This design was run with modified .lib files in place of the original ASAP7 PDK's. Gate delays, capacitances and power were changed (see the excerpt below), so these are not the results of the original ASAP7. The PDK's .lef, .gds and wire RC files are unchanged.

**config.mk**
```make
export PLATFORM = asap7
export DESIGN_NAME = instr_loader_flat
export DESIGN_NICKNAME = d
export VERILOG_FILES = /design/src/rtl/instr_loader_if.sv /design/src/rtl/instr_loader.sv /design/src/flat_wrapper.sv
export SDC_FILE = /design/constraint.sdc
export NUM_CORES = 1
export LEC_CHECK = 0
export BUFFER_PORTS_ARGS = -buffer_cell BUFx4_ASAP7_75t_R
export CORE_MARGIN = 1.5
export CORE_UTILIZATION = 55
export CORNER = TC
export DETAILED_ROUTE_END_ITERATION = 8
export GPL_TIMING_DRIVEN = 0
export PLACE_DENSITY = 0.86
export SETUP_SLACK_MARGIN = 10.0
export SLEW_MARGIN = 5
export SYNTH_ARGS = -nofsm -noshare
export SYNTH_HDL_FRONTEND = slang
export SYNTH_SLANG_ARGS = --single-unit
export TC_NLDM_LIB_FILES = /design/modified/asap7sc7p5t_AO_RVT_TT_nldm_211120.lib /design/modified/asap7sc7p5t_INVBUF_RVT_TT_nldm_220122.lib /design/modified/asap7sc7p5t_OA_RVT_TT_nldm_211120.lib /design/modified/asap7sc7p5t_SIMPLE_RVT_TT_nldm_211120.lib /design/modified/asap7sc7p5t_SEQ_RVT_TT_nldm_220123.lib
```
**constraint.sdc**
```tcl
# times in ps, capacitances in fF
create_clock -name clk -period 790 [get_ports clk]
set_clock_uncertainty 20 [all_clocks]
set_input_delay 0 -clock clk [delete_from_list [all_inputs] [get_ports clk]]
set_output_delay 0 -clock clk [all_outputs]
set_load 3 [all_outputs]
```
**src/rtl/instr_loader_if.sv**
```systemverilog
// instr_loader_if: byte-source, control/status and instruction-memory write
// signals of the instruction loader. The master side (byte source / CPU
// control) drives start, length and the byte stream; the slave side is the
// loader itself.
`ifndef REGDATASIZE
`define REGDATASIZE 64
`endif
`ifndef INSTRSIZE
`define INSTRSIZE 32
`endif

interface instr_loader_if #(
   parameter int INSTRNUM = 1024
);
   localparam int LEN_W = $clog2(INSTRNUM) + 1;

   logic                     start;
   logic [LEN_W-1:0]         length;
   logic                     byte_valid;
   logic [7:0]               byte_data;
   logic                     byte_ready;
   logic                     mem_we;
   logic [`REGDATASIZE-1:0]  mem_addr;
   logic [`INSTRSIZE-1:0]    mem_wdata;
   logic                     busy;
   logic                     done;
   logic                     error;

   modport master (
      output start, length, byte_valid, byte_data,
      input  byte_ready, mem_we, mem_addr, mem_wdata, busy, done, error
   );

   modport slave (
      input  start, length, byte_valid, byte_data,
      output byte_ready, mem_we, mem_addr, mem_wdata, busy, done, error
   );
endinterface

```
**src/rtl/instr_loader.sv**
```systemverilog
// instr_loader: assembles a byte stream into little-endian 32-bit
// instruction words and writes word k to instruction memory at byte
// address k*4. busy holds the CPU off while a load is in progress; done
// pulses once at the end; error flags an illegal length.
// Optional feature: define LOADER_CHECKSUM_EN to require a 4-byte
// little-endian trailer equal to the XOR of all written words; a mismatch
// sets error.
`ifndef REGDATASIZE
`define REGDATASIZE 64
`endif
`ifndef INSTRSIZE
`define INSTRSIZE 32
`endif

module instr_loader #(
   parameter int INSTRNUM = 1024
) (
   input  logic          clk,
   input  logic          reset,
   instr_loader_if.slave bus
);
   localparam int LEN_W  = $clog2(INSTRNUM) + 1;
   localparam int ADDR_W = `REGDATASIZE;
   localparam int DATA_W = `INSTRSIZE;

   localparam logic [2:0] IDLE  = 3'd0;
   localparam logic [2:0] LOAD  = 3'd1;
   localparam logic [2:0] WRITE = 3'd2;
`ifdef LOADER_CHECKSUM_EN
   localparam logic [2:0] CHECK = 3'd3;
`endif
   localparam logic [2:0] DONE  = 3'd4;

   logic [2:0]        state_q, state_d;
   logic [LEN_W-1:0]  len_q, len_d;          // length latched at accepted start
   logic [LEN_W-1:0]  word_idx_q, word_idx_d;
   logic [1:0]        byte_cnt_q, byte_cnt_d;
   logic [23:0]       word_q, word_d;        // first three bytes of the word
   logic [ADDR_W-1:0] mem_addr_q, mem_addr_d;
   logic [DATA_W-1:0] mem_wdata_q, mem_wdata_d;
   logic              error_q, error_d;
`ifdef LOADER_CHECKSUM_EN
   logic [DATA_W-1:0] csum_q, csum_d;
`endif

   logic              byte_ready;
   logic              xfer;
   logic              len_ok;
   logic [DATA_W-1:0] assembled;
   logic [LEN_W-1:0]  word_idx_inc;

   // Byte acceptance window: only while collecting instruction or trailer bytes.
   always_comb begin
      byte_ready = (state_q == LOAD);
`ifdef LOADER_CHECKSUM_EN
      if (state_q == CHECK) byte_ready = 1'b1;
`endif
   end

   assign xfer         = bus.byte_valid && byte_ready;
   assign len_ok       = (bus.length != '0) && (bus.length <= LEN_W'(INSTRNUM));
   assign assembled    = {bus.byte_data, word_q};
   assign word_idx_inc = word_idx_q + LEN_W'(1);

   // Next-state and datapath logic for the load sequence.
   always_comb begin
      // NOTE: every _d gets its hold value first so no path can infer a latch.
      state_d     = state_q;
      len_d       = len_q;
      word_idx_d  = word_idx_q;
      byte_cnt_d  = byte_cnt_q;
      word_d      = word_q;
      mem_addr_d  = mem_addr_q;
      mem_wdata_d = mem_wdata_q;
      error_d     = error_q;
`ifdef LOADER_CHECKSUM_EN
      csum_d      = csum_q;
`endif
      case (state_q)
         IDLE: begin
            if (bus.start) begin
               if (len_ok) begin
                  state_d    = LOAD;
                  len_d      = bus.length;
                  word_idx_d = '0;
                  byte_cnt_d = '0;
                  error_d    = 1'b0;
`ifdef LOADER_CHECKSUM_EN
                  csum_d     = '0;
`endif
               end else begin
                  error_d = 1'b1;
               end
            end
         end
         LOAD: begin
            if (xfer) begin
               if (byte_cnt_q == 2'd3) begin
                  // Word complete: present it to memory for the single WRITE cycle.
                  mem_wdata_d = assembled;
                  mem_addr_d  = ADDR_W'({word_idx_q, 2'b00});
                  byte_cnt_d  = '0;
                  state_d     = WRITE;
               end else begin
                  word_d[{byte_cnt_q, 3'b000} +: 8] = bus.byte_data;
                  byte_cnt_d = byte_cnt_q + 2'd1;
               end
            end
         end
         WRITE: begin
            word_idx_d = word_idx_inc;
`ifdef LOADER_CHECKSUM_EN
            csum_d     = csum_q ^ mem_wdata_q;
            state_d    = (word_idx_inc < len_q) ? LOAD : CHECK;
`else
            state_d    = (word_idx_inc < len_q) ? LOAD : DONE;
`endif
         end
`ifdef LOADER_CHECKSUM_EN
         CHECK: begin
            if (xfer) begin
               if (byte_cnt_q == 2'd3) begin
                  if (assembled != csum_q) error_d = 1'b1;
                  byte_cnt_d = '0;
                  state_d    = DONE;
               end else begin
                  word_d[{byte_cnt_q, 3'b000} +: 8] = bus.byte_data;
                  byte_cnt_d = byte_cnt_q + 2'd1;
               end
            end
         end
`endif
         DONE:    state_d = IDLE;
         default: state_d = IDLE;
      endcase
   end

   // State registers with synchronous reset overriding start and byte transfers.
   always_ff @(posedge clk) begin
      if (reset) begin
         state_q     <= IDLE;
         len_q       <= '0;
         word_idx_q  <= '0;
         byte_cnt_q  <= '0;
         word_q      <= '0;
         mem_addr_q  <= '0;
         mem_wdata_q <= '0;
         error_q     <= 1'b0;
`ifdef LOADER_CHECKSUM_EN
         csum_q      <= '0;
`endif
      end else begin
         // NOTE: non-blocking so every flop samples the pre-edge value of the others.
         state_q     <= state_d;
         len_q       <= len_d;
         word_idx_q  <= word_idx_d;
         byte_cnt_q  <= byte_cnt_d;
         word_q      <= word_d;
         mem_addr_q  <= mem_addr_d;
         mem_wdata_q <= mem_wdata_d;
         error_q     <= error_d;
`ifdef LOADER_CHECKSUM_EN
         csum_q      <= csum_d;
`endif
      end
   end

   assign bus.byte_ready = byte_ready;
   assign bus.mem_we     = (state_q == WRITE);
   assign bus.mem_addr   = mem_addr_q;
   assign bus.mem_wdata  = mem_wdata_q;
   assign bus.busy       = (state_q != IDLE);
   assign bus.done       = (state_q == DONE);
   assign bus.error      = error_q;
endmodule

```
**src/flat_wrapper.sv**
```systemverilog
// flat-port wrapper written by rule: the top's interface ports become plain ports
module instr_loader_flat 
#(
   parameter int INSTRNUM = 1024
)
  (clk, reset, bus_start, bus_length, bus_byte_valid, bus_byte_data, bus_byte_ready, bus_mem_we, bus_mem_addr, bus_mem_wdata, bus_busy, bus_done, bus_error);
  instr_loader_if #(.INSTRNUM(INSTRNUM)) bus_i ();
  input  logic clk;
  input  logic reset;
  input wire logic [$bits(bus_i.start)-1:0] bus_start;
  input wire logic [$bits(bus_i.length)-1:0] bus_length;
  input wire logic [$bits(bus_i.byte_valid)-1:0] bus_byte_valid;
  input wire logic [$bits(bus_i.byte_data)-1:0] bus_byte_data;
  output wire logic [$bits(bus_i.byte_ready)-1:0] bus_byte_ready;
  output wire logic [$bits(bus_i.mem_we)-1:0] bus_mem_we;
  output wire logic [$bits(bus_i.mem_addr)-1:0] bus_mem_addr;
  output wire logic [$bits(bus_i.mem_wdata)-1:0] bus_mem_wdata;
  output wire logic [$bits(bus_i.busy)-1:0] bus_busy;
  output wire logic [$bits(bus_i.done)-1:0] bus_done;
  output wire logic [$bits(bus_i.error)-1:0] bus_error;
  assign bus_i.start = bus_start;
  assign bus_i.length = bus_length;
  assign bus_i.byte_valid = bus_byte_valid;
  assign bus_i.byte_data = bus_byte_data;
  assign bus_byte_ready = bus_i.byte_ready;
  assign bus_mem_we = bus_i.mem_we;
  assign bus_mem_addr = bus_i.mem_addr;
  assign bus_mem_wdata = bus_i.mem_wdata;
  assign bus_busy = bus_i.busy;
  assign bus_done = bus_i.done;
  assign bus_error = bus_i.error;
  instr_loader #(.INSTRNUM(INSTRNUM)) u_core (.clk(clk), .reset(reset), .bus(bus_i));
endmodule
```
**asap7_excerpts/config.mk**
```make
# Some lines of asap7/config.mk
# The design's config.mk overrides what is set with ?=.
export DONT_USE_CELLS          = *x1p*_ASAP7* *xp*_ASAP7*
export DONT_USE_CELLS          += SDF* ICG*
export MIN_ROUTING_LAYER       ?= M2
export MIN_CLK_ROUTING_LAYER   ?= M4
export MAX_ROUTING_LAYER       ?= M7
```
**asap7_excerpts/tech.lef**
```lef
# Some lines of asap7/lef/asap7_tech_1x_201209.lef
LAYER M1
  TYPE ROUTING ;
  DIRECTION VERTICAL ;
  PITCH 0.036 ;
  WIDTH 0.018 ;
END M1
LAYER M2
  TYPE ROUTING ;
  DIRECTION HORIZONTAL ;
  WIDTH 0.018 ;
  PITCH 0.045 0.036 ;
END M2
LAYER M3
  TYPE ROUTING ;
  DIRECTION VERTICAL ;
  PITCH 0.036 ;
  WIDTH 0.018 ;
END M3
LAYER M4
  TYPE ROUTING ;
  DIRECTION HORIZONTAL ;
  PITCH 0.048 ;
  WIDTH 0.024 ;
END M4
LAYER M5
  TYPE ROUTING ;
  DIRECTION VERTICAL ;
  PITCH 0.048 ;
  WIDTH 0.024 ;
END M5
LAYER M6
  TYPE ROUTING ;
  DIRECTION HORIZONTAL ;
  PITCH 0.064 ;
  WIDTH 0.032 ;
END M6
LAYER M7
  TYPE ROUTING ;
  DIRECTION VERTICAL ;
  PITCH 0.064 ;
  WIDTH 0.032 ;
  TYPE ROUTING ;
  DIRECTION VERTICAL ;
END M7
# Some lines of asap7/lef/asap7sc7p5t_28_R_1x_220121a.lef
SITE asap7sc7p5t
  CLASS CORE ;
  SIZE 0.054 BY 0.270 ;
END asap7sc7p5t
```
**asap7_excerpts/setRC.tcl**
```tcl
# Some lines of asap7/setRC.tcl
# kohm/um and fF/um, for estimates until the routed wires are extracted.
set_layer_rc -layer M2 -resistance 4.62311E-02 -capacitance 1.84542E-01
set_layer_rc -layer M3 -resistance 3.63251E-02 -capacitance 1.53955E-01
set_layer_rc -layer M4 -resistance 2.03083E-02 -capacitance 1.89434E-01
set_layer_rc -layer M5 -resistance 1.93005E-02 -capacitance 1.71593E-01
set_layer_rc -layer M6 -resistance 1.18619E-02 -capacitance 1.76146E-01
set_layer_rc -layer M7 -resistance 1.25311E-02 -capacitance 1.47030E-01
set_wire_rc -signal -resistance 3.23151E-02 -capacitance 1.73323E-01
set_wire_rc -clock -resistance 5.13971E-02 -capacitance 1.44549E-01
```
**asap7_excerpts/modified/cells.lib**
```liberty
/* Modified .lib (not the original ASAP7 values) */
/* An excerpt, not the whole library; the values are the modified ones that the flow read. Cells:
   for some kinds of gate, the type with the most total area after synthesis (run 1). It also covers
   part of the worst setup path after layout (run 1). Some of that path's arcs have their delay
   table, with only the index points near the path's slews and loads. Of an arc's conditions, only
   those that set its delay on the path are kept. The other tables are samples, cut to their first
   index points. All files have the units and conditions of the first. Other cells, attributes and
   tables are omitted. */
/* /design/modified/asap7sc7p5t_AO_RVT_TT_nldm_211120.lib (modified) */
library (asap7sc7p5t_AO_RVT_TT_nldm_211120) {
  delay_model : table_lookup;
  capacitive_load_unit (1,ff);
  leakage_power_unit : "1pW";
  time_unit : "1ps";
  voltage_unit : "1V";
  nom_voltage : 0.7;
  lu_table_template (delay_template_7x7_x1) {
    variable_1 : input_net_transition;
    variable_2 : total_output_net_capacitance;
  }
  cell (AO21x1_ASAP7_75t_R) {
    area : 0.08748;
    leakage_power () {
      value : 127.4;
    }
    pin (Y) {
      direction : output;
      function : "(A1 * A2) + (B)";
    }
    pin (A1) {
      direction : input;
      capacitance : 0.494862;
    }
    pin (A2) {
      direction : input;
      capacitance : 0.507318;
    }
    pin (B) {
      direction : input;
      capacitance : 0.507956;
    }
  }
  cell (AO32x1_ASAP7_75t_R) {
    area : 0.11664;
    pin (Y) {
      direction : output;
      function : "(A1 * A2 * A3) + (B1 * B2)";
      timing () {
        related_pin : "A2";
        timing_sense : positive_unate;
        timing_type : combinational;
        when : "(A1 * A3 * B1 * !B2)";
        cell_fall (delay_template_7x7_x1) {
          index_1 ("20, 40");
          index_2 ("0.72, 1.44");
          values ( \
            "54.4584, 60.309", \
            "63.1065, 68.9717" \
          );
        }
      }
    }
    pin (A1) {
      direction : input;
      capacitance : 0.447135;
    }
    pin (A2) {
      direction : input;
      capacitance : 0.371016;
    }
    pin (A3) {
      direction : input;
      capacitance : 0.414141;
    }
    pin (B1) {
      direction : input;
      capacitance : 0.394315;
    }
    pin (B2) {
      direction : input;
      capacitance : 0.357008;
    }
  }
}
/* /design/modified/asap7sc7p5t_INVBUF_RVT_TT_nldm_220122.lib (modified) */
library (asap7sc7p5t_INVBUF_RVT_TT_nldm_211120) {
  lu_table_template (delay_template_7x7_x1) {
    variable_1 : input_net_transition;
    variable_2 : total_output_net_capacitance;
  }
  power_lut_template (power_template_7x7_x1) {
    variable_1 : input_transition_time;
    variable_2 : total_output_net_capacitance;
  }
  cell (BUFx2_ASAP7_75t_R) {
    area : 0.0729;
    leakage_power () {
      value : 223.739;
    }
    pin (Y) {
      direction : output;
      function : "A";
      internal_power () {
        related_pin : "A";
        rise_power (power_template_7x7_x1) {
          index_1 ("5, 10");
          index_2 ("1.44, 2.88, 5.76");
          values ( \
            "0.15989, 0.167536, 0.17444", \
            "0.156536, 0.163547, 0.171367" \
          );
        }
      }
    }
    pin (A) {
      direction : input;
      capacitance : 0.496879;
    }
  }
  cell (BUFx3_ASAP7_75t_R) {
    area : 0.08748;
    pin (Y) {
      direction : output;
      function : "A";
      timing () {
        related_pin : "A";
        timing_sense : positive_unate;
        timing_type : combinational;
        cell_fall (delay_template_7x7_x1) {
          index_1 ("20, 40");
          index_2 ("1.44, 2.88, 5.76, 11.52");
          values ( \
            "22.463, 24.7211, 28.5323, 35.1656", \
            "28.7932, 31.1688, 35.1063, 41.9376" \
          );
        }
      }
    }
    pin (A) {
      direction : input;
      capacitance : 0.585519;
    }
  }
  cell (INVx1_ASAP7_75t_R) {
    area : 0.04374;
    leakage_power () {
      value : 68.5528;
    }
    pin (Y) {
      direction : output;
      function : "!A";
      timing () {
        related_pin : "A";
        timing_sense : negative_unate;
        timing_type : combinational;
        cell_rise (delay_template_7x7_x1) {
          index_1 ("5, 10, 20");
          index_2 ("0.72, 1.44");
          values ( \
            "8.08137, 11.5143", \
            "10.1783, 13.5906", \
            "13.564, 17.8643" \
          );
        }
      }
    }
    pin (A) {
      direction : input;
      capacitance : 0.787309;
    }
  }
}
/* /design/modified/asap7sc7p5t_OA_RVT_TT_nldm_211120.lib (modified) */
library (asap7sc7p5t_OA_RVT_TT_nldm_211120) {
  lu_table_template (delay_template_7x7_x1) {
    variable_1 : input_net_transition;
    variable_2 : total_output_net_capacitance;
  }
  power_lut_template (power_template_7x7_x1) {
    variable_1 : input_transition_time;
    variable_2 : total_output_net_capacitance;
  }
  cell (OA211x2_ASAP7_75t_R) {
    area : 0.11664;
    leakage_power () {
      value : 142.601;
    }
    pin (Y) {
      direction : output;
      function : "(A1 * B * C) + (A2 * B * C)";
      timing () {
        related_pin : "A1";
        timing_sense : positive_unate;
        timing_type : combinational;
        cell_rise (delay_template_7x7_x1) {
          index_1 ("5, 10");
          index_2 ("1.44, 2.88, 5.76");
          values ( \
            "28.3936, 32.9123, 40.4568", \
            "29.9144, 34.4388, 41.9743" \
          );
        }
      }
      internal_power () {
        related_pin : "C";
        when : "(!A1 * A2 * B)";
        rise_power (power_template_7x7_x1) {
          index_1 ("5, 10, 20");
          index_2 ("1.44, 2.88");
          values ( \
            "0.096699, 0.0998753", \
            "0.0956862, 0.098934", \
            "0.0949649, 0.0979636" \
          );
        }
      }
    }
    pin (A1) {
      direction : input;
      capacitance : 0.527139;
    }
    pin (A2) {
      direction : input;
      capacitance : 0.558261;
    }
    pin (B) {
      direction : input;
      capacitance : 0.425317;
    }
    pin (C) {
      direction : input;
      capacitance : 0.43681;
    }
  }
}
/* /design/modified/asap7sc7p5t_SIMPLE_RVT_TT_nldm_211120.lib (modified) */
library (asap7sc7p5t_SIMPLE_RVT_TT_nldm_211120) {
  lu_table_template (delay_template_7x7_x1) {
    variable_1 : input_net_transition;
    variable_2 : total_output_net_capacitance;
  }
  cell (AND2x2_ASAP7_75t_R) {
    area : 0.08748;
    leakage_power () {
      value : 187.233;
    }
    pin (Y) {
      direction : output;
      function : "(A * B)";
      timing () {
        related_pin : "B";
        timing_sense : positive_unate;
        timing_type : combinational;
        cell_fall (delay_template_7x7_x1) {
          index_1 ("10, 20, 40");
          index_2 ("1.44, 2.88, 5.76");
          values ( \
            "30.8399, 35.4762, 43.3657", \
            "36.315, 40.9212, 48.8325", \
            "45.9406, 50.7066, 58.5935" \
          );
        }
      }
    }
    pin (A) {
      direction : input;
      capacitance : 0.647657;
    }
    pin (B) {
      direction : input;
      capacitance : 0.705271;
    }
  }
  cell (NAND2x1_ASAP7_75t_R) {
    area : 0.08748;
    leakage_power () {
      value : 93.9726;
    }
    pin (Y) {
      direction : output;
      function : "(!A) + (!B)";
      timing () {
        related_pin : "A";
        timing_sense : negative_unate;
        timing_type : combinational;
        cell_rise (delay_template_7x7_x1) {
          index_1 ("5, 10");
          index_2 ("0.72, 1.44");
          values ( \
            "18.0562, 23.2139", \
            "21.0409, 26.368" \
          );
        }
      }
    }
    pin (A) {
      direction : input;
      capacitance : 1.0694;
    }
    pin (B) {
      direction : input;
      capacitance : 1.06956;
    }
  }
  cell (NOR2x1_ASAP7_75t_R) {
    area : 0.08748;
    leakage_power () {
      value : 99.296;
    }
    pin (Y) {
      direction : output;
      function : "(!A * !B)";
      timing () {
        related_pin : "A";
        timing_sense : negative_unate;
        timing_type : combinational;
        cell_rise (delay_template_7x7_x1) {
          index_1 ("5, 10");
          index_2 ("0.72, 1.44, 2.88");
          values ( \
            "10.1608, 13.2324, 19.2834", \
            "11.8069, 14.9027, 20.9853" \
          );
        }
      }
    }
    pin (A) {
      direction : input;
      capacitance : 0.931265;
    }
    pin (B) {
      direction : input;
      capacitance : 0.945977;
    }
  }
  cell (OR2x2_ASAP7_75t_R) {
    area : 0.08748;
    leakage_power () {
      value : 262.826;
    }
    pin (Y) {
      direction : output;
      function : "(A) + (B)";
    }
    pin (A) {
      direction : input;
      capacitance : 0.440844;
    }
    pin (B) {
      direction : input;
      capacitance : 0.453065;
    }
  }
  cell (OR3x2_ASAP7_75t_R) {
    area : 0.10206;
    pin (Y) {
      direction : output;
      function : "(A) + (B) + (C)";
      timing () {
        related_pin : "C";
        timing_sense : positive_unate;
        timing_type : combinational;
        cell_fall (delay_template_7x7_x1) {
          index_1 ("20, 40");
          index_2 ("2.88, 5.76, 11.52");
          values ( \
            "70.2988, 81.3033, 99.6616", \
            "76.741, 87.7194, 105.98" \
          );
        }
      }
    }
    pin (A) {
      direction : input;
      capacitance : 0.51457;
    }
    pin (B) {
      direction : input;
      capacitance : 0.479467;
    }
    pin (C) {
      direction : input;
      capacitance : 0.505009;
    }
  }
  cell (OR4x1_ASAP7_75t_R) {
    area : 0.10206;
    pin (Y) {
      direction : output;
      function : "(A) + (B) + (C) + (D)";
      timing () {
        related_pin : "C";
        timing_sense : positive_unate;
        timing_type : combinational;
        cell_fall (delay_template_7x7_x1) {
          index_1 ("5, 10, 20");
          index_2 ("0.72, 1.44, 2.88");
          values ( \
            "59.7153, 66.4614, 77.4441", \
            "61.4567, 68.214, 79.1813", \
            "64.8125, 71.5951, 82.5327" \
          );
        }
      }
    }
    pin (A) {
      direction : input;
      capacitance : 0.518672;
    }
    pin (B) {
      direction : input;
      capacitance : 0.480114;
    }
    pin (C) {
      direction : input;
      capacitance : 0.476566;
    }
    pin (D) {
      direction : input;
      capacitance : 0.493492;
    }
  }
  cell (TIELOx1_ASAP7_75t_R) {
    area : 0.04374;
    leakage_power () {
      value : 2.61583;
    }
    pin (L) {
      direction : output;
      function : "0";
    }
  }
  cell (XOR2x2_ASAP7_75t_R) {
    area : 0.16038;
    leakage_power () {
      value : 229.723;
    }
    pin (Y) {
      direction : output;
      function : "(A * !B) + (!A * B)";
      timing () {
        related_pin : "A";
        timing_sense : positive_unate;
        timing_type : combinational;
        when : "!B";
        cell_rise (delay_template_7x7_x1) {
          index_1 ("5, 10");
          index_2 ("1.44, 2.88, 5.76");
          values ( \
            "29.3406, 34.3166, 42.8447", \
            "30.8771, 35.8497, 44.3777" \
          );
        }
      }
    }
    pin (A) {
      direction : input;
      capacitance : 0.994504;
    }
    pin (B) {
      direction : input;
      capacitance : 1.04979;
    }
  }
}
/* /design/modified/asap7sc7p5t_SEQ_RVT_TT_nldm_220123.lib (modified) */
library (asap7sc7p5t_SEQ_RVT_TT_nldm_220123) {
  lu_table_template (delay_template_7x7) {
    variable_1 : input_net_transition;
    variable_2 : total_output_net_capacitance;
  }
  power_lut_template (passive_power_template_7x1) {
    variable_1 : input_transition_time;
  }
  cell (DFFHQNx1_ASAP7_75t_R) {
    area : 0.2916;
    leakage_power () {
      value : 229.737;
    }
    pin (QN) {
      direction : output;
      function : "IQN";
      timing () {
        related_pin : "CLK";
        timing_sense : non_unate;
        timing_type : rising_edge;
        cell_fall (delay_template_7x7) {
          index_1 ("20, 40");
          index_2 ("1.44, 2.88, 5.76");
          values ( \
            "64.5417, 74.187, 88.6056", \
            "71.0719, 80.7152, 95.1362" \
          );
        }
      }
    }
    pin (CLK) {
      direction : input;
      capacitance : 0.531704;
      internal_power () {
        when : "(!D * !QN)";
        fall_power (passive_power_template_7x1) {
          index_1 ("5, 10");
          values ( \
            "0.321349, 0.319427" \
          );
        }
      }
    }
    pin (D) {
      direction : input;
      capacitance : 0.625881;
    }
    ff (IQN,IQNN) {
      clocked_on : "CLK";
      next_state : "!D";
    }
  }
}
```
(results with the modified .lib)
Use of the excerpt's cells after synthesis (run 1)
{"cell_type": "DFFHQNx1", "n": 95, "total_area_um2": 27.702}
{"cell_type": "OA211x2", "n": 83, "total_area_um2": 9.681}
{"cell_type": "BUFx2", "n": 94, "total_area_um2": 6.853}
{"cell_type": "NAND2x1", "n": 78, "total_area_um2": 6.823}
{"cell_type": "INVx1", "n": 66, "total_area_um2": 2.887}
{"cell_type": "AO21x1", "n": 15, "total_area_um2": 1.312}
{"cell_type": "OR2x2", "n": 13, "total_area_um2": 1.137}
{"cell_type": "OR4x1", "n": 10, "total_area_um2": 1.021}
{"cell_type": "XOR2x2", "n": 6, "total_area_um2": 0.962}
{"cell_type": "NOR2x1", "n": 10, "total_area_um2": 0.875}
{"cell_type": "AND2x2", "n": 9, "total_area_um2": 0.787}
{"cell_type": "AO32x1", "n": 6, "total_area_um2": 0.700}
{"cell_type": "BUFx3", "n": 3, "total_area_um2": 0.262}
{"cell_type": "OR3x2", "n": 1, "total_area_um2": 0.102}
{"cell_type": "TIELOx1", "n": 1, "total_area_um2": 0.044}
{"cell_type": "other types (18)", "n": 62, "total_area_um2": 6.940}
{"cell_type": "all cells", "n": 552, "total_area_um2": 68.089}

Cell delays on the worst setup path of the routed design (run 1)
Loads are pin plus wire capacitance. Wire resistance can move a delay away from a plain table lookup.
{"block": "layout_path_start", "path_kind": "reg-to-reg", "launch_clk_at_ps": 66.7}
{"cell_type": "DFFHQNx1", "arc": "CLK -> QN", "edges": "rise -> fall", "wire_delay_in_ps": 0.0, "input_slew_ps": 31.7, "fanout": 5, "load_cap_fF": 4.53, "cell_delay_ps": 86.0, "t_out_ps": 152.7}
{"cell_type": "OR5x1", "arc": "E -> Y", "edges": "fall -> fall", "wire_delay_in_ps": 0.5, "input_slew_ps": 55.4, "fanout": 1, "load_cap_fF": 0.83, "cell_delay_ps": 90.0, "t_out_ps": 243.2}
{"cell_type": "BUFx3", "arc": "A -> Y", "edges": "fall -> fall", "wire_delay_in_ps": 0.1, "input_slew_ps": 28.2, "fanout": 9, "load_cap_fF": 8.24, "cell_delay_ps": 33.6, "t_out_ps": 276.9}
{"cell_type": "OR3x2", "arc": "C -> Y", "edges": "fall -> fall", "wire_delay_in_ps": 1.0, "input_slew_ps": 25.2, "fanout": 4, "load_cap_fF": 3.50, "cell_delay_ps": 74.1, "t_out_ps": 352.1}
{"cell_type": "AND2x2", "arc": "B -> Y", "edges": "fall -> fall", "wire_delay_in_ps": 0.5, "input_slew_ps": 37.0, "fanout": 1, "load_cap_fF": 0.58, "cell_delay_ps": 41.7, "t_out_ps": 394.2}
{"cell_type": "OR4x1", "arc": "C -> Y", "edges": "fall -> fall", "wire_delay_in_ps": 0.0, "input_slew_ps": 11.7, "fanout": 1, "load_cap_fF": 0.54, "cell_delay_ps": 60.4, "t_out_ps": 454.6}
{"cell_type": "AO32x1", "arc": "A2 -> Y", "edges": "fall -> fall", "wire_delay_in_ps": 0.1, "input_slew_ps": 22.4, "fanout": 1, "load_cap_fF": 0.43, "cell_delay_ps": 53.2, "t_out_ps": 507.9}
{"cell_type": "AO32x1", "arc": "B1 -> Y", "edges": "fall -> fall", "wire_delay_in_ps": 0.0, "input_slew_ps": 17.1, "fanout": 2, "load_cap_fF": 2.32, "cell_delay_ps": 65.7, "t_out_ps": 573.5}
{"cell_type": "AO32x1", "arc": "A1 -> Y", "edges": "fall -> fall", "wire_delay_in_ps": 0.5, "input_slew_ps": 39.3, "fanout": 1, "load_cap_fF": 0.76, "cell_delay_ps": 60.1, "t_out_ps": 634.2}
{"cell_type": "BUFx3", "arc": "A -> Y", "edges": "fall -> fall", "wire_delay_in_ps": 0.1, "input_slew_ps": 20.8, "fanout": 1, "load_cap_fF": 0.70, "cell_delay_ps": 21.5, "t_out_ps": 655.8}
{"block": "layout_capture", "t_arrival_ps": 655.8, "t_required_ps": 836.7, "slack_ps": 180.9}

(results with the modified .lib)
==> metrics.csv, run 1 <==
metric;value;unit
synth_fa_ha_area_frac;0;
cp.required;837;ps
grt_pass1_vias;5026;
grt_pass1_wl;2.39;mm
drcViolationCount;0;
drtPass1Iterations;4;
hold_ws;1.28;ps
die_area;200;um^2
ys_warn_count;1;
start_util;0.570;
dp.final_hpwl;1.10;mm
setup_tns;0;ps
m4_length;198;um
dieHeight;14.1;um
maxCapViolCount;0;
tightestPinTransition;133;ps
root_buffer;BUFx4;
antennaDiodeCount;0;
total_power;0.206;mW
num_vias;5461;
place.gp.congestion;0.551;
synth.distinct_cells;33;
layout-drive-gt1-share;0.502;
synth_top_area_share;0.407;
ios;124;
dieWidth;14.1;um
synth_compound_area_frac;0.215;
rsz0062_at_grt;false;
end_kind;register;
drt_iter0_markers;149;
finalSetupViolCount;0;
postCtsSetupRepairBufs;0;
stdcell_count;847;
nets;785;
ant_nets;0;
yosysSeqAreaShare;0.407;
syn_area;68.1;um^2
routed_via_density;6.45;
crit_fanout;9;
p_per_area;2370;nW/um^2
m3_length;708;um
hp-class;in2reg;
synth_seq_cells;95;
syn2layout_area_growth;27.9;%
yosys-top-cells-area;DFFHQNx1 41%, OA211x2 14%, BUFx2 10%;
rrSetupSlack;181;ps
num_rows;40;
hold_viol_final;0;
yosys-top-cells-count;95 x DFFHQNx1, 94 x BUFx2, 83 x OA211x2;
core_area;120;um^2
htreeDepth;3;
worstSetupPathType;reg2reg;
port_buffers;69;
grt_max_degree;17;
synth_area_per_cell;0.123;um^2
cp-start-kind;register;
wl_per_cell;1.79;um
drv_slew;0;
synthXorXnorAreaFrac;0.0212;
numCtsBuffers;9;
synth_comb_area_leader;compound AO/OA/AOI/OAI gates;
period_share;0.771;
wirelength;1.52;mm
peakVddDrop;1.45;mV
clk_path_buf_depth;2;
synth.largest_area_cell;DFFHQNx1;
synthArstFlopShare;0;
dp_cells;753;
yosys.area_share.simple;0.206;
grt_usage;0.0918;
timing.fmax;1.64;GHz
clk_latency;68;ps
grt_overflow_total;0;
cts_tree;built;
drt-m2-wl;559;um
clk_pin_slew;32;ps
synth_ff_type;DFFHQNx1;
power.leakage;119;nW
syn-instance-count;552;
status;complete, no violations;
arrival;656;ps
fill_cells;575;
max_slew_margin;0.585;
clock_sinks;95;
min_period;609;ps
yosysMostFrequentCell;DFFHQNx1;
-- flip-flops by register name, indices dropped and copies added, names as in the netlist --
signal and flops:
u_core.bus.mem_addr 11, u_core.byte_cnt_q 2, u_core.bus.mem_wdata 32, u_core.word_q 24, u_core.bus.error 1, u_core.len_q 11, u_core.word_idx_q 11, u_core.state_q 3
-- layout by cell type, fill, tap and decap left out, drive strengths merged, types with 2 or more instances in the layout --
master / n
AO22: 3
BUF: 257
OR2: 13
NAND2: 78
INV: 71
XNOR2: 3
OAI21: 4
OA211: 83
AO21: 15
OR4: 10
AND3: 9
AO221: 2
OA21: 6
AND4: 7
OR3: 13
NOR3: 2
AO32: 6
AOI21: 6
NOR2: 10
XOR2: 6
AND2: 9
DFFHQN: 95
TIELO: 53
-- through the flow --
step | setup WS (ps) | area (um^2) | utilization
after CTS | 186 | 86.8 | 0.726
final | 181 | 87.1 | 0.728
after detailed placement | 193 | 79.7 | 0.667
after global placement | 198 | 79.7 | 0.667
after global routing | 173 | 87.1 | 0.728
after floorplan | 219 | 70.4 | -
-- per-layer routing --
layer / up-vias / global-route usage / share of wire
M1: 2162 / - / -
M2: 2806 / 0.211 / 0.37
M3: 425 / 0.180 / 0.47
M4: 68 / 0.0319 / 0.13
M5: 0 / 0.0253 / 0.034
M6: 0 / 0 / 0
M7: - / 0 / 0
-- cell type report --
class                      count  area, um^2  share of cell area
buffer                        99        7.38              0.0847
clock buffer                  11        1.17              0.0134
clock inverter                 5       0.467             0.00536
inverter                      66        2.89              0.0332
multi-input combinational    291        30.1               0.346
sequential                    95        27.7               0.318
tap                           80        2.33              0.0268
tie                           53        2.32              0.0266
timing repair buffer         147        12.7               0.146
-- worst max-delay path, stage by stage (launching register included) --
cell      delay [ps]
DFFHQNx1          86
OR5x1             90
BUFx3             34
OR3x2             74
AND2x2            42
OR4x1             60
AO32x1            53
AO32x1            66
AO32x1            60
BUFx3             22
-- cells by family (layout without fill, tap and decap cells) --
| family | Yosys count | in the layout |
|---|---|---|
| AOI/OAI and AO/OA | 128 | 128 |
| xor gates and xnor gates | 9 | 9 |
| buffers and inverters | 165 | 328 |
| DFF | 95 | 95 |
| other | 1 | 53 |
| and+or+nand+nor | 154 | 154 |
-- report_power, final --
group          internal [mW]  leakage, nW  switching [mW]
Sequential            0.0819         20.9         0.00322
Clock                 0.0260         3.05          0.0552
Combinational         0.0178         94.7          0.0220
-- repair_timing --
| action | in CTS | in global routing |
|---|---|---|
| hold buffers | 75 | 3 |
| gates resized for setup | 0 | 0 |
| setup endpoints to repair | 0 | 0 |
| endpoints found under the hold margin | 52 | 3 |
-- final timing paths --
kind / end / start / cells after the start
setup reg to reg: u_core.state_q[0] / u_core.word_idx_q[4] / 9
hold reg to reg: u_core.bus.mem_wdata[13] / u_core.bus.mem_wdata[13] / 2
setup / recovery: u_core.state_q[0] / u_core.word_idx_q[4] / 9
hold / removal: u_core.bus.error / bus_start / 4
Note: power is estimated with default switching activity, not from simulation.
==> run 2: changes to the inputs <==
clock period = 580 ps   (was 790 ps; I/O delays follow)
(results with the modified .lib)
==> run 2 against run 1 <==
Against the previous run:
- largest power group unchanged
- critical endpoint unchanged
- non-clock buffer count increased by 6
- first-iteration DRC count increased by 23%
- combinational power rose by 40%
- cell count up 0.71%
- critical path depth stayed put
- design area rose by 0.69%
- clock power rose by 36%
- die area unchanged
- highest routed layer unchanged
- total power increased by 37%
- critical path type unchanged
- utilization grew 0.50 points
==> metrics.csv, run 2 (synthesis gave the netlist of run 1 again) <==
metric;value;unit
status;complete, no violations;
layout_common_cells;169 x BUFx2, 95 x DFFHQNx1, 83 x OA211x2;
cts_tree;built;
cp-start-kind;register;
grt_pass1_wl;2.44;mm
power.leakage;121;nW
rsz0062_at_grt;false;
fin_ws;29.9;ps
hp-class;in2reg;
slowest_delay;76;ps
path_cells;BUFx6f > OR5x1 > BUFx3 > OR3x2 > AND2x2 > OR4x1 > AO32x1 > AO32x1 > AO32x1;
dieWidth;14.1;um
worstSetupPathType;reg2reg;
finalSetupViolCount;0;
comb_power_share;0.198;
drv_slew;0;
wirelength;1.55;mm
core_area;120;um^2
port_buffers;69;
clk_path_buf_depth;2;
max_slew_margin;0.590;
p_sw;0.110;mW
ant_nets;0;
hold_viol_final;0;
syn2layout_area_growth;28.7;%
drt_iter0_markers;184;
wl_per_cell;1.82;um
numCtsBuffers;9;
peakVddDrop;1.77;mV
place_ws;-11.1;ps
antennaDiodeCount;0;
fin_area;87.7;um^2
cp.required;622;ps
crit_family;simple AND/OR/NAND/NOR gates;
htreeDepth;3;
crit_fanout;5;
grt_overflow_total;0;
drcViolationCount;0;
p_per_area;3210;nW/um^2
p_seq_frac;0.412;
period_share;0.949;
dp.final_hpwl;1.10;mm
min_period;550;ps
fill_cells;601;
dieHeight;14.1;um
clk_pin_slew;32;ps
clock_sinks;95;
nets;791;
place_area;79.7;um^2
num_vias;5444;
place.gp.congestion;0.554;
layout_commonest_cell;BUFx2;
slowest_stage;OR5x1;
tightestPinTransition;131;ps
die_area;200;um^2
grt_usage;0.0938;
end_kind;register;
drtPass1Iterations;4;
routed_via_density;6.38;
crit_buf_inv;2;
grt_pass1_vias;4992;
layout-drive-gt1-share;0.506;
largest_register_ff_count;32;
clkPwrFrac;0.391;
root_buffer;BUFx4;
ios;124;
arrival;593;ps
maxCapViolCount;0;
switching_share;0.389;
p_int;0.172;mW
grt_max_degree;17;
num_rows;40;
cpMostUsedCell;AO32x1;
start_util;0.570;
clk_latency;67;ps
timing.fmax;1.82;GHz
==> run 2: final timing paths <==
| kind | from | to | slack, ps | cells after the start |
|---|---|---|---|---|
| worst max-delay path | u_core.word_idx_q[1] | u_core.state_q[0] | 30 | 9 |
| worst min-delay path | bus_start | u_core.bus.error | 2 | 4 |
| worst max register to register | u_core.word_idx_q[1] | u_core.state_q[0] | 30 | 9 |
| worst min register to register | u_core.bus.mem_addr[10] | u_core.bus.mem_addr[10] | 68 | 2 |
==> run 2: layer usage <==
metal  GRT usage  wire length (um)  up-vias
M1             -                 -     2174
M2         0.214               588     2806
M3         0.184               721      385
M4        0.0265               169       79
M5        0.0340                69        0
M6             0                 0        0
M7             0                 0        -
==> run 2: stage by stage <==
| step | hold slack [ps] | util | cells | power (mW) | setup TNS, ps |
|---|---|---|---|---|---|
| 4_1_cts | 0.245 | 0.730 | 848 | 0.281 | 0 |
| 2_1_floorplan | 1.00 | - | 604 | 0.156 | 0 |
| 5_1_grt | 0.444 | 0.733 | 853 | 0.290 | 0 |
| 3_5_place_dp | 16.9 | 0.667 | 753 | 0.166 | -11.1 |
| 6_report | 1.62 | 0.733 | 853 | 0.282 | 0 |
| 3_3_place_gp | 16.5 | 0.667 | 753 | 0.165 | -10.5 |
==> run 2: cell type report <==
cell class / count / area (um^2) / area share
well taps: 80 / 2.33 / 0.0266
repair buffers: 154 / 13.4 / 0.153
tie cells: 53 / 2.32 / 0.0264
flip-flops and latches: 95 / 27.7 / 0.316
multi-input cells: 291 / 30.1 / 0.343
plain buffers: 98 / 7.32 / 0.0835
inverters: 66 / 2.89 / 0.0329
clock buffers: 11 / 1.17 / 0.0133
clock inverters: 5 / 0.467 / 0.00532
==> run 2: worst reg2reg max path, delay by kind of cell, from the launching register on <==
kind                   cells  stage delay [ps]
buffers and inverters      2               49
flip-flops                 1               67
AND/OR/NAND/NOR            4              233
AO/OA/AOI/OAI              3              178
==> run 2: power by group through the flow <==
| stage | Clock (mW) | Sequential (mW) | Combinational (mW) |
|---|---|---|---|
| 2_1_floorplan | 0 | 0.120 | 0.0355 |
| 3_3_place_gp | 0 | 0.121 | 0.0445 |
| 3_5_place_dp | 0 | 0.121 | 0.0451 |
| 4_1_cts | 0.111 | 0.116 | 0.0543 |
| 5_1_grt | 0.116 | 0.116 | 0.0584 |
| 6_report | 0.110 | 0.116 | 0.0557 |
==> run 2: repair_timing <==
item	in CTS	in global routing
resized for setup	0	1
endpoints found under the setup margin	1	1
pin swaps	2	7
setup buffers	6	4
hold buffers	73	2
endpoints found under the hold margin	52	2
==> run 3: changes to the inputs <==
BUFFER_PORTS_ARGS = -buffer_cell BUFx2_ASAP7_75t_R   (was -buffer_cell BUFx4_ASAP7_75t_R)
CORE_ASPECT_RATIO = 0.8   (was default)
CORE_UTILIZATION = 59   (was 55)
PLACE_DENSITY = 0.91   (was 0.86)
clock period = 690 ps   (was 580 ps; I/O delays follow)
(results with the modified .lib)
==> run 3 against run 2 <==
Against the previous run:
- global-route usage increased by 1.2 points
- worst setup slack improved by 51 ps
- sequential cell count unchanged
- sequential share of layout area increased by 0.62 points
- design area decreased by 1.9%
- non-clock buffer count increased by 6
- critical path type unchanged
==> metrics.csv, run 3 (synthesis gave the netlist of run 1 again) <==
metric;value;unit
crit_fanout;9;
clk_pin_slew;34;ps
finalSetupViolCount;0;
largest_register_ff_count;32;
use_m2;0.235;
drtPass1Iterations;4;
postCtsSetupRepairBufs;0;
layout-drive-gt1-share;0.510;
fill_cells;476;
setup_tns;0;ps
htreeDepth;3;
wirelength;1.65;mm
grt_pass1_wl;2.64;mm
p_per_area;2900;nW/um^2
ctsHoldBuffers;90;
status;complete, no violations;
cp-start-kind;register;
p_int;0.155;mW
num_rows;35;
hp-class;in2reg;
grt_overflow_total;0;
p_seq_frac;0.391;
numCtsBuffers;9;
root_buffer;BUFx4;
timing.fmax;1.64;GHz
die_area;189;um^2
antennaDiodeCount;0;
syn2layout_area_growth;26.3;%
dieWidth;15.0;um
port_buffers;69;
max_slew_margin;0.609;
globalRoutem3Util;0.213;
clock_sinks;95;
dieHeight;12.6;um
tightestPinTransition;125;ps
hold_viol_final;0;
grt_usage;0.106;
dp.final_hpwl;1.11;mm
total_power;0.250;mW
place_ws;92.7;ps
power.leakage;112;nW
peakVddDrop;1.35;mV
end_kind;register;
core_area;113;um^2
grt_max_degree;17;
place.gp.congestion;0.568;
use_m4;0.0441;
nets;797;
drv_slew;0;
maxCapViolCount;0;
clk_path_buf_depth;2;
comb_power_share;0.187;
grt_pass1_vias;5224;
clkPwrFrac;0.422;
cts_tree;built;
arrival;657;ps
rsz0062_at_grt;false;
ios;124;
final-seq-area;27.7;um^2
layout_commonest_cell;BUFx2;
drcViolationCount;0;
layout_common_cells;253 x BUFx2, 95 x DFFHQNx1, 83 x OA211x2;
stdcell_count;849;
hold_ws;1.14;ps
min_period;610;ps
dp_cells;743;
worstSetupPathType;reg2reg;
period_share;0.883;
grt-busiest-layer;M2;
multi_input_area;30.1;um^2
start_util;0.601;
clk_latency;70;ps
cts-resized-gates;0;
switching_share;0.377;
cp.required;737;ps
wl_per_cell;1.94;um
num_vias;5644;
routed_via_density;6.65;
fin_ws;80.5;ps
p_sw;0.0940;mW
drt_iter0_markers;123;
ant_nets;0;
[run 3: path summary, 6_finish.rpt]
kind	startpoint	endpoint	slack, ps	cells after the start
setup / recovery	u_core.word_idx_q[3]	u_core.state_q[0]	80	9
hold reg to reg	u_core.bus.mem_addr[10]	u_core.bus.mem_addr[10]	68	2
setup reg to reg	u_core.word_idx_q[3]	u_core.state_q[0]	80	9
hold / removal	bus_byte_data[3]	u_core.word_q[19]	1	5
[run 3: through the flow]
| stage | utilization | area (um^2) |
|---|---|---|
| global placement | 0.684 | 77.4 |
| global route | 0.759 | 86.0 |
| floorplan | - | 70.4 |
| finish | 0.759 | 86.0 |
| CTS | 0.759 | 86.0 |
| detailed placement | 0.684 | 77.4 |
[run 3: metal layers]
metal  routed length (um)  vias up
M7                      0        -
M1                      -     2186
M5                     49        0
M3                    776      501
M6                      0        0
M4                    230       76
M2                    592     2881
[run 3: cell type report]
type	count	area share
buffer	99	0.0858
clock buffer	11	0.0181
clock inverter	5	0.00475
inverter	66	0.0336
multi-input combinational	291	0.350
sequential	95	0.322
tap	70	0.0237
tie	53	0.0270
timing repair buffer	159	0.135
[run 3: power groups by stage]
stage	Clock (mW)	Combinational (mW)	Sequential (mW)
after floorplan	0	0.0298	0.101
after global placement	0	0.0358	0.101
after detailed placement	0	0.0363	0.101
after CTS	0.104	0.0449	0.0973
after global routing	0.109	0.0490	0.0977
final	0.105	0.0468	0.0975
[run 3: critical path, stage by stage (launching register included)]
cell      delay, ps
DFFHQNx1         88
OR5x1            89
BUFx3            33
OR3x2            74
AND2x2           42
OR4x1            62
AO32x1           54
AO32x1           65
AO32x1           59
BUFx3            21
